$ cat config.mk
export PLATFORM = ihp-sg13g2
export DESIGN_NAME = stopwatch_tick_ctrl
export DESIGN_NICKNAME = d
export VERILOG_FILES = /design/src/rtl/stopwatch_tick_ctrl_pkg.sv /design/src/rtl/btn_debounce.sv /design/src/rtl/stopwatch_tick_ctrl.sv
export SDC_FILE = /design/constraint.sdc
export NUM_CORES = 1
export LEC_CHECK = 0
export BUFFER_PORTS_ARGS = -buffer_cell sg13g2_buf_2
export CAP_MARGIN = 0
export CORE_ASPECT_RATIO = 0.8
export CORE_MARGIN = 25
export CORE_UTILIZATION = 30
export CTS_CLUSTER_DIAMETER = 100
export DETAILED_ROUTE_END_ITERATION = 8
export PLACE_DENSITY = 0.47
export SLEW_MARGIN = 30
export SYNTH_ARGS = -nofsm -noshare
export SYNTH_HDL_FRONTEND = slang
export SYNTH_SLANG_ARGS = --single-unit
$ cat constraint.sdc
create_clock -name clk -period 1.1 [get_ports clk]
set_input_delay 0.22 -clock clk [delete_from_list [all_inputs] [get_ports clk]]
set_output_delay 0.22 -clock clk [all_outputs]
set_load 0.01 [all_outputs]
$ cat src/rtl/stopwatch_tick_ctrl_pkg.sv
`default_nettype none
// ============================================================================
// Module   : stopwatch_tick_ctrl_pkg
// Purpose  : Shared definitions for the stopwatch control stage: the FSM state
//            encoding and the clock-divider ratio computation.
// Ports    : none (package)
// Config   : LAP_HOLD_EN is consumed by stopwatch_tick_ctrl, not here.
// Revision : 1.0 - initial release
// ============================================================================
package stopwatch_tick_ctrl_pkg;

  // The encoding is visible on the state port, so it is fixed explicitly.
  // 2'b11 is unused and recovers to ST_IDLE.
  typedef enum logic [1:0] {
    ST_IDLE  = 2'b00,
    ST_RUN   = 2'b01,
    ST_PAUSE = 2'b10
  } state_t;

  // Number of clk cycles between increase pulses while running.
  function automatic int calc_div(input int clk_hz, input int tick_hz);
    return clk_hz / tick_hz;
  endfunction

endpackage
`default_nettype wire

$ cat src/rtl/btn_debounce.sv
`default_nettype none
// ============================================================================
// Module   : btn_debounce
// Purpose  : Synchronises one raw push-button and accepts a level change only
//            after it has been stable for DEB_CYCLES consecutive cycles.
//            Emits a one-cycle press pulse on an accepted rising level.
// Ports    : clk    in  1  clock, rising edge
//            rst    in  1  synchronous active-high reset
//            raw    in  1  asynchronous button level, high = pressed
//            stable out  1  debounced level
//            press  out  1  one-cycle pulse on accepted press
// Params   : DEB_CYCLES (>= 2)
// Revision : 1.0 - initial release
// ============================================================================
module btn_debounce
  import stopwatch_tick_ctrl_pkg::*;
#(
  parameter int DEB_CYCLES = 400_000
) (
  input  logic clk,
  input  logic rst,
  input  logic raw,
  output logic stable,
  output logic press
);

  localparam int            CW      = $clog2(DEB_CYCLES);
  localparam logic [CW-1:0] CNT_MAX = CW'(DEB_CYCLES - 1);

  logic          s1;
  logic          s2;
  logic          stable_d;
  logic [CW-1:0] cnt;

  always_ff @(posedge clk) begin
    if (rst) begin
      s1       <= 1'b0;
      s2       <= 1'b0;
      stable   <= 1'b0;
      stable_d <= 1'b0;
      cnt      <= '0;
    end else begin
      s1       <= raw;
      s2       <= s1;
      stable_d <= stable;
      // Any cycle agreeing with the accepted level restarts the qualification,
      // so only an uninterrupted run of disagreeing samples is accepted.
      if (s2 == stable) begin
        cnt <= '0;
      end else if (cnt == CNT_MAX) begin
        stable <= s2;
        cnt    <= '0;
      end else begin
        cnt <= cnt + CW'(1);
      end
    end
  end

  // Rising edge of the accepted level only; a release produces no event.
  assign press = stable & ~stable_d;

endmodule
`default_nettype wire

$ cat src/rtl/stopwatch_tick_ctrl.sv
`default_nettype none
// ============================================================================
// Module   : stopwatch_tick_ctrl
// Purpose  : Control stage ahead of the stopwatch digit counters. Debounces
//            the start and clear buttons, runs the IDLE/RUN/PAUSE machine and
//            divides clk down to a one-cycle increase tick.
// Ports    : clk        in  1  clock, rising edge
//            rst        in  1  synchronous active-high reset
//            btn_start  in  1  raw start/pause button, high = pressed
//            btn_clear  in  1  raw clear/lap button, high = pressed
//            increase   out 1  registered one-cycle tick to the counter chain
//            clr        out 1  registered one-cycle clear to the counter chain
//            running    out 1  high while in RUN
//            state      out 2  IDLE=00, RUN=01, PAUSE=10
//            hold       out 1  lap-freeze request to the display
// Params   : CLK_HZ, TICK_HZ (CLK_HZ/TICK_HZ >= 2), DEB_CYCLES (>= 2)
// Config   : LAP_HOLD_EN - when defined, clear in RUN toggles hold;
//            when undefined, hold is tied low and clear in RUN is ignored.
// Revision : 1.0 - initial release
// ============================================================================
module stopwatch_tick_ctrl
  import stopwatch_tick_ctrl_pkg::*;
#(
  parameter int CLK_HZ     = 40_000_000,
  parameter int TICK_HZ    = 100,
  parameter int DEB_CYCLES = 400_000
) (
  input  logic       clk,
  input  logic       rst,
  input  logic       btn_start,
  input  logic       btn_clear,
  output logic       increase,
  output logic       clr,
  output logic       running,
  output logic [1:0] state,
  output logic       hold
);

  localparam int            DIV       = calc_div(CLK_HZ, TICK_HZ);
  localparam int            PW        = $clog2(DIV);
  localparam logic [PW-1:0] PRESC_MAX = PW'(DIV - 1);

  logic start_press;
  logic clear_press;

  btn_debounce #(.DEB_CYCLES(DEB_CYCLES)) u_deb_start (
    .clk    (clk),
    .rst    (rst),
    .raw    (btn_start),
    .stable (),
    .press  (start_press)
  );

  btn_debounce #(.DEB_CYCLES(DEB_CYCLES)) u_deb_clear (
    .clk    (clk),
    .rst    (rst),
    .raw    (btn_clear),
    .stable (),
    .press  (clear_press)
  );

  state_t        state_q;
  state_t        state_n;
  logic [PW-1:0] presc_q;
  logic [PW-1:0] presc_n;
  logic          increase_n;
  logic          clr_n;

`ifdef LAP_HOLD_EN
  logic hold_q;
  logic hold_n;
`endif

  always_ff @(posedge clk) begin
    if (rst) begin
      state_q  <= ST_IDLE;
      presc_q  <= '0;
      increase <= 1'b0;
      clr      <= 1'b0;
`ifdef LAP_HOLD_EN
      hold_q   <= 1'b0;
`endif
    end else begin
      state_q  <= state_n;
      presc_q  <= presc_n;
      increase <= increase_n;
      clr      <= clr_n;
`ifdef LAP_HOLD_EN
      hold_q   <= hold_n;
`endif
    end
  end

  always_comb begin
    state_n    = state_q;
    presc_n    = presc_q;
    increase_n = 1'b0;
    clr_n      = 1'b0;
`ifdef LAP_HOLD_EN
    hold_n     = hold_q;
`endif
    case (state_q)
      ST_IDLE: begin
`ifdef LAP_HOLD_EN
        hold_n = 1'b0;
`endif
        // Start has priority; a simultaneous clear is dropped.
        if (start_press) begin
          state_n = ST_RUN;
          presc_n = '0;
        end else if (clear_press) begin
          clr_n = 1'b1;
        end
      end
      ST_RUN: begin
        if (start_press) begin
          // Prescaler phase is frozen on the pausing edge so that a resume
          // continues exactly where counting stopped.
          state_n = ST_PAUSE;
        end else begin
          if (presc_q == PRESC_MAX) begin
            presc_n    = '0;
            increase_n = 1'b1;
          end else begin
            presc_n = presc_q + PW'(1);
          end
`ifdef LAP_HOLD_EN
          if (clear_press) begin
            hold_n = ~hold_q;
          end
`endif
        end
      end
      ST_PAUSE: begin
        // Clear has priority here; a simultaneous start is dropped.
        if (clear_press) begin
          state_n = ST_IDLE;
          clr_n   = 1'b1;
`ifdef LAP_HOLD_EN
          hold_n  = 1'b0;
`endif
        end else if (start_press) begin
          state_n = ST_RUN;
        end
      end
      default: begin
        state_n = ST_IDLE;
        presc_n = '0;
        clr_n   = 1'b1;
`ifdef LAP_HOLD_EN
        hold_n  = 1'b0;
`endif
      end
    endcase
  end

  assign state   = state_q;
  assign running = (state_q == ST_RUN);

`ifdef LAP_HOLD_EN
  assign hold = hold_q;
`else
  assign hold = 1'b0;
`endif

endmodule
`default_nettype wire
==> impl_metrics.toml, run 1 <==
[drt]
metal2_length_um = 5340
drtAntennaViolNets = 0
drtPass1Iterations = 4
dr_wl_metal4_um = 75
vias = 2814
drtIter0Drc = 113
drc = 0
metal3WireLength_um = 4800
detail_route.wirelength_um = 10200
vias_per_cell = 4.98
wl_per_cell_um = 18.1
highest_layer = "Metal4"

[floorplan]
fp.dieH_um = 179
io_pins = 10
core_sq_mm = 0.0199
core.rowCount = 33
nWellTaps = 0
start_util = 0.311
die_w_um = 211
die-area_sq_mm = 0.0376

[synth]
yosysTopAreaCellShare = 0.545
synth_top_cell_by_area = "dfrbpq_1"
syn_avg_cell_area_sq_um = 17.0
ys_types = 31
yosysWarnings = 1
syn_area_sq_mm = 0.00620
synthCells = 364
ys_seq_elements = 69
synth_seq_area_share = 0.545
ys.flop_type = "dfrbpq_1"
synthTopCellsByArea = "dfrbpq_1, nor2_1, xor2_1"

[placed_design]
dp_cells = 509
place_congestion = 0.460
io_buffer_count = 8
dp_hpwl_um = 7340
post_dp_cell_area_sq_mm = 0.00738
place_ws_ns = -0.0326

[cells_and_area]
stdcell_count = 565
syn2layout_area_growth_pct = 40.4
design_area_sq_mm = 0.00870
insertedDiodeCount = 0
area.sequential_sq_mm = 0.00340
fillers = 1233
final_nets = 556
multi_input_area_sq_mm = 0.00283
final_util = 0.436
drive_above_1_share = 0.205

[cts]
cts_buffers = 17
cts_root_buf = "buf_8"
cts_htree_levels = 4
clk_latency_ns = 0.30
cts_tree = "built"
cts_buffer_depth = 2
cts_sinks = 69
clkTransAtPathRegs_ns = 0.03

[pwr]
power_leakage_nw = 744
finalPower_mw = 6.70
p_per_area_mw_per_mm2 = 770
max-vdd-ir-drop_v = 0.00884

[timing]
finalSetupViolCount = 1
clock.fmax_ghz = 0.905
final_max_slew_viol_count = 0
timing.hold.ws_ns = 0.0740
rsz0062_at_grt = "yes"
fin_crit_sh = 1.00
relSlewSlack = 0.922
worst_pin_slew_ns = 0.195
fin_setup_tns_ns = -0.00465
drv_fanout = 1
min_period_ns = 1.10
setup_slack_ns = -0.00465
hold_violations = 0
fin_worst_skew_ns = 0.00364

[worst_setup_path]
start_kind = "flip-flop"
cp.arrival_ns = 1.28
reg2reg_setup_slack_ns = -0.005
cp_max_fo = 3
criticalPathCategory = "flip-flop to flip-flop"
required_ns = 1.27
cp-end-kind = "flip-flop"

[global_routing]
grt_overflow = 0
track_usage = 0.0386
grt_pass1_vias = 2939
antenna_found_initial = 0
grt_pass1_wl_um = 16600
grt_max_degree = 17

[run_status]
status = "finished, violations left"
violations = "max-fanout violations, negative setup slack"

[worst_hold_path]
hp-class = "primary input to flip-flop"

[run]
maxCapViolations = 0
==> path summary, 6_finish.rpt <==
kind	start	depth (start not counted)	endpoint
hold / removal	btn_start	2	u_deb_start.s1
hold reg to reg	u_deb_clear.s1	1	u_deb_clear.s2
setup / recovery	u_deb_clear.cnt[4]	6	u_deb_clear.cnt[18]
setup reg to reg	u_deb_clear.cnt[4]	6	u_deb_clear.cnt[18]
==> Yosys cell counts, types with 3 or more instances <==
cell and count:
nand2b_1 6, xor2_1 22, xnor2_1 18, inv_1 20
nand3_1 19, buf_1 9, or3_1 4, nor2_1 57
nand3b_1 3, and2_1 3, nand2_1 27, a22oi_1 4
a21oi_1 21, o21ai_1 15, dfrbpq_1 69, nor4_1 8
nor3_1 14, nand4_1 19, nor2b_1 10
==> cell usage in the layout, fill, tap and decap left out, types with 5 or more instances in the layout <==
master and instances:
inv_1 30, nor3_2 8, xor2_1 22, xnor2_1 18, nor3_1 7, buf_1 80, nor2b_1 8, buf_4 7
nand3_1 19, nor2_2 21, buf_16 16, dfrbpq_2 12, nor2_1 36, nand2b_1 5, a21oi_1 17, nor4_2 8
nand4_1 19, dfrbpq_1 57, nand2_1 23, tiehi 69, buf_2 24, buf_8 7, o21ai_1 15
==> timing repair <==
action | in CTS | in global routing
hold buffers | 0 | 0
pin swaps | 4 | 50
setup buffers | 3 | 21
gates resized for setup | 6 | 59
setup endpoints to repair | 10 | 55
==> worst max-delay path: stages (launching register included) <==
cell	delay [ns]
dfrbpq_1	0.18
nand4_1	0.16
buf_2	0.14
nor4_2	0.18
nand3_1	0.13
xor2_1	0.12
nor2_1	0.06
==> kinds of logic after synthesis <==
logic type | after synthesis | share of synthesized area
and+or+nand+nor | 178 | 0.256
muxes | 2 | 0.00585
buffers and inverters | 32 | 0.0348
xor gates and xnor gates | 40 | 0.0937
AOI/OAI and AO/OA | 41 | 0.0617
DFF | 69 | 0.545
other | 2 | 0.00234
==> where the power goes <==
group	switching (mW)	internal [mW]
registers	0.00490	3.42
logic	0.0677	0.0352
clock network	0.927	2.24
==> sequential cells by signal (all words and copies together), names as in the netlist, 2 cells and up <==
signal           cells
presc_q             19
u_deb_clear.cnt     19
u_deb_start.cnt     19
state                2
==> layer usage <==
layer | GRT usage | vias to the layer above
Metal1 | - | 1609
Metal2 | 0.0850 | 1186
Metal3 | 0.0708 | 19
Metal4 | 0 | 0
Metal5 | 0 | -
==> area by class of cell <==
type                            count  area share
Clock buffer                       21      0.0895
Clock inverter                     11     0.00688
Inverter                           20      0.0127
Multi-Input combinational cell    261       0.325
Sequential cell                    69       0.391
Tie cell                           70      0.0584
Timing Repair Buffer              113       0.116
Power figures use the tool's default switching activity.
==> inputs of run 2 (changes only) <==
TNS_END_PERCENT = 50   (was default)
==> impl_metrics.toml, run 2 (synthesized netlist as in run 1, its figures left out) <==
[timing]
fin_crit_sh = 1.00
worst_pin_slew_ns = 0.191
timing.hold.ws_ns = 0.0763
clock.fmax_ghz = 0.905
rsz0062_at_grt = "yes"
final_max_slew_viol_count = 0
drv_fanout = 1
relSlewSlack = 0.924
setup_slack_ns = -0.00486
fin_worst_skew_ns = 0.00751
hold_violations = 0
finalSetupViolCount = 1
min_period_ns = 1.10

[cells_and_area]
layout_commonest_cell = "tiehi"
final_nets = 553
syn2layout_area_growth_pct = 38.8
layout_common_cells = "tiehi, buf_1, nor2_1, dfrbpq_1, inv_1"
insertedDiodeCount = 0
design_area_sq_mm = 0.00860
reg.largest.list = "presc_q (19), u_deb_clear.cnt (19), u_deb_start.cnt (19)"
drive_above_1_share = 0.190
final_util = 0.431

[floorplan]
die-area_sq_mm = 0.0376
io_pins = 10
core.rowCount = 33
fp.dieH_um = 179
core_sq_mm = 0.0199
die_w_um = 211
start_util = 0.311
nWellTaps = 0

[placed_design]
io_buffer_count = 8
post_dp_cell_area_sq_mm = 0.00740
place_ws_ns = -0.0219
place_congestion = 0.458
dp_hpwl_um = 7520

[drt]
metal2_length_um = 5330
highest_layer = "Metal4"
detail_route.wirelength_um = 10300
metal3WireLength_um = 4870
drc = 0
drtAntennaViolNets = 0
wl_per_cell_um = 18.4
drtPass1Iterations = 4
dr_wl_metal4_um = 78
vias = 2774
vias_per_cell = 4.97
drtIter0Drc = 105

[pwr]
power_leakage_nw = 748
max-vdd-ir-drop_v = 0.0162
p_per_area_mw_per_mm2 = 772

[worst_setup_path]
cp_max_fo = 4
start_kind = "flip-flop"
required_ns = 1.26
criticalPathCategory = "flip-flop to flip-flop"
cp.arrival_ns = 1.27
cp-end-kind = "flip-flop"

[run_status]
violations = "max-fanout violations, negative setup slack"
status = "finished, violations left"

[cts]
cts_htree_levels = 4
cts_buffer_depth = 2
clk_latency_ns = 0.30
cts_buffers = 17
clkTransAtPathRegs_ns = 0.03
cts_sinks = 69
cts_root_buf = "buf_8"
cts_tree = "built"

[run]
maxCapViolations = 0

[global_routing]
grt_overflow = 0
grt_pass1_vias = 3013
grt_max_degree = 17
antenna_found_initial = 0
track_usage = 0.0397
grt_pass1_wl_um = 17100

[worst_hold_path]
hp-class = "primary input to flip-flop"
==> run 2: cell type report <==
type	count	area, sq um
Multi-Input combinational cell	261	2750
Sequential cell	69	3410
Clock buffer	17	749
Inverter	20	109
Timing Repair Buffer	110	1020
Fill cell	1249	11300
Tie cell	70	508
Clock inverter	11	59.9
==> run 2: what timing repair did <==
item,in CTS,in global routing
gates resized for setup,8,46
pin swaps,6,34
setup endpoints to repair,24,55
hold buffers,0,0
setup buffers,5,17
==> run 2: metrics by stage <==
| step | total power, mW | std cells | setup TNS, ns |
|---|---|---|---|
| 6_report | 6.64 | 558 | -0.00486 |
| 5_1_grt | 6.85 | 558 | -1.38 |
| 4_1_cts | 6.70 | 544 | -0.0116 |
| 3_5_place_dp | 3.54 | 511 | -0.0538 |
| 3_3_place_gp | 3.54 | 511 | -0.00897 |
| 2_1_floorplan | 3.52 | 432 | -0.618 |
==> run 2: critical path, stage by stage (launching register included) <==
cell      delay (ns)
dfrbpq_1        0.18
nand4_1         0.13
buf_4           0.11
nor4_2          0.14
buf_2           0.13
buf_1           0.09
nand3_1         0.09
o21ai_1         0.10
==> run 2: power breakdown <==
| part | internal (mW) | switching (mW) | total (mW) |
|---|---|---|---|
| sequential | 3.42 | 0.00519 | 3.43 |
| combinational | 0.0338 | 0.0655 | 0.0994 |
| clock | 2.20 | 0.908 | 3.11 |
==> run 2: worst paths after layout <==
check                                     from              to  slack (ns)  cells after the start
worst min-delay path                 btn_clear  u_deb_clear.s1        0.08                      2
worst min register to register  u_deb_clear.s1  u_deb_clear.s2        0.26                      1
worst max-delay path               presc_q[10]     presc_q[16]      -0.005                      7
worst max register to register     presc_q[10]     presc_q[16]      -0.005                      7
==> run 2: layer usage <==
| layer | global-route usage | vias to the layer above |
|---|---|---|
| Metal1 | - | 1597 |
| Metal5 | 0 | - |
| Metal2 | 0.0900 | 1161 |
| Metal3 | 0.0710 | 16 |
| Metal4 | 0 | 0 |
==> inputs of run 3 (changes only) <==
clock period = 0.92 ns   (was 1.1 ns; I/O delays follow)
==> impl_metrics.toml, run 3 (synthesized netlist as in run 1, its figures left out) <==
[worst_setup_path]
cp_max_fo = 3
crit_path_top_delay_cell = "dfrbpq_1"
path_common_cell = "o21ai_1"
required_ns = 1.09
critPathTopFamily = "buffers and inverters"
cp.arrival_ns = 1.29
worst_path_largest_cell_delay_ns = 0.18
crit_path_cell_trace = "nand3_1, buf_4, buf_8, nor4_2, buf_2, buf_1, nor2_1, o21ai_1, o21ai_1"
start_kind = "flip-flop"
cp_num_buf_inv = 4
cp-end-kind = "flip-flop"
criticalPathCategory = "flip-flop to flip-flop"

[cells_and_area]
insertedDiodeCount = 0
reg.largest.list = "presc_q (19), u_deb_clear.cnt (19), u_deb_start.cnt (19)"
design_area_sq_mm = 0.00914
layout_commonest_cell = "buf_1"
layout_common_cells = "buf_1, tiehi, dfrbpq_1, nor2_2, inv_1"
syn2layout_area_growth_pct = 47.5
final_nets = 591
drive_above_1_share = 0.240
stdcell_count = 600
fillers = 1204

[drt]
vias_per_cell = 4.90
drtIter0Drc = 116
drc = 0
vias = 2942
detail_route.wirelength_um = 10200
drtAntennaViolNets = 0
wl_per_cell_um = 17.0
drtPass1Iterations = 4

[cts]
cts_buffers = 17
clk_latency_ns = 0.29
cts_tree = "built"
cts_htree_levels = 4
cts_root_buf = "buf_8"
cts_hold_buffers = 0
clkTransAtPathRegs_ns = 0.03
cts_buffer_depth = 2
cts_sinks = 69

[global_routing]
grt_max_degree = 17
grt_pass1_vias = 3151
grt_overflow = 0
antenna_found_initial = 0
track_usage = 0.0402
grt_pass1_wl_um = 17600

[floorplan]
io_pins = 10
die-area_sq_mm = 0.0376
nWellTaps = 0
die_w_um = 211
start_util = 0.311
core_sq_mm = 0.0199
fp.dieH_um = 179
core.rowCount = 33

[timing]
worst_pin_slew_ns = 0.187
clock.fmax_ghz = 0.895
relSlewSlack = 0.925
drv_fanout = 1
min_period_ns = 1.12
fin_worst_skew_ns = 0.00359
final_max_slew_viol_count = 0
finalSetupViolCount = 56
fin_crit_sh = 1.22
fin_setup_tns_ns = -5.62
setup_slack_ns = -0.198
hold_violations = 0
rsz0062_at_grt = "yes"

[run]
maxCapViolations = 0

[placed_design]
place_ws_ns = -0.184
dp_hpwl_um = 7500
io_buffer_count = 8
post_dp_cell_area_sq_mm = 0.00782
place_congestion = 0.462
dp_cells = 553

[pwr]
clockPowerShare = 0.473
p_int_mw = 6.82
p_per_area_mw_per_mm2 = 876
p_sw_frac = 0.148
max-vdd-ir-drop_v = 0.0165
power_frac_seq = 0.512
power_leakage_nw = 725
comb_power_share = 0.016
p_switching_mw = 1.19

[run_status]
status = "finished, violations left"
violations = "max-fanout violations, negative setup slack"

[worst_hold_path]
hp-class = "primary input to flip-flop"
## run 3: changes by cell type in the layout (fill, tap and decap cells not counted), moves of 3 or more
cell and change:
nor2_1 -29, nor2_2 +29, buf_1 +34, buf_4 +3, buf_8 +7
## run 3: worst paths after layout
check	from	end	slack, ns	cells after the start
worst max-delay path	presc_q[1]	presc_q[13]	-0.20	9
worst min-delay path	btn_clear	u_deb_clear.s1	0.04	2
worst max register to register	presc_q[1]	presc_q[13]	-0.20	9
worst min register to register	u_deb_clear.s1	u_deb_clear.s2	0.26	1
## run 3: worst register-to-register path, stage delays in order (launching register included)
cell and delay (ns):
dfrbpq_1 0.18, nand3_1 0.09, buf_4 0.10, buf_8 0.08, nor4_2 0.14, buf_2 0.12, buf_1 0.08, nor2_1 0.04
o21ai_1 0.11, o21ai_1 0.06
## run 3: power groups by stage
| stage | combinational (mW) | sequential, mW | clock, mW |
|---|---|---|---|
| floorplan | 0.0761 | 4.13 | 0 |
| global placement | 0.116 | 4.13 | 0 |
| detailed placement | 0.115 | 4.13 | 0 |
| CTS | 0.118 | 4.10 | 3.88 |
| global route | 0.144 | 4.10 | 4.02 |
| finish | 0.125 | 4.10 | 3.79 |
## run 3: layout make-up
type	instances	area, sq um	area share
sequential	69	3410	0.373
multi-input combinational	261	2850	0.312
timing repair buffer	148	1420	0.156
clock buffer	21	778	0.0851
tie	70	508	0.0556
inverter	20	109	0.0119
clock inverter	11	59.9	0.00655
## run 3: metrics by stage
stage                     power [mW]  hold slack, ns   util
after floorplan                 4.21           0.246      -
after global routing            8.26          0.0207  0.459
final                           8.01          0.0428  0.459
after global placement          4.25           0.249  0.392
after CTS                       8.09          0.0300  0.449
after detailed placement        4.25           0.250  0.392
## run 3: per-layer routing
metal   vias to the layer above  routed length (um)  GRT usage
Metal5                        -                   0          0
Metal4                        0                 138          0
Metal3                       36                4720     0.0693
Metal2                     1231                5330     0.0942
Metal1                     1675                   -          -
## run 3: what timing repair did
item / CTS / global route
gates resized for setup: 37 / 39
setup endpoints to repair: 60 / 63
pin swaps: 26 / 34
setup buffers: 11 / 5
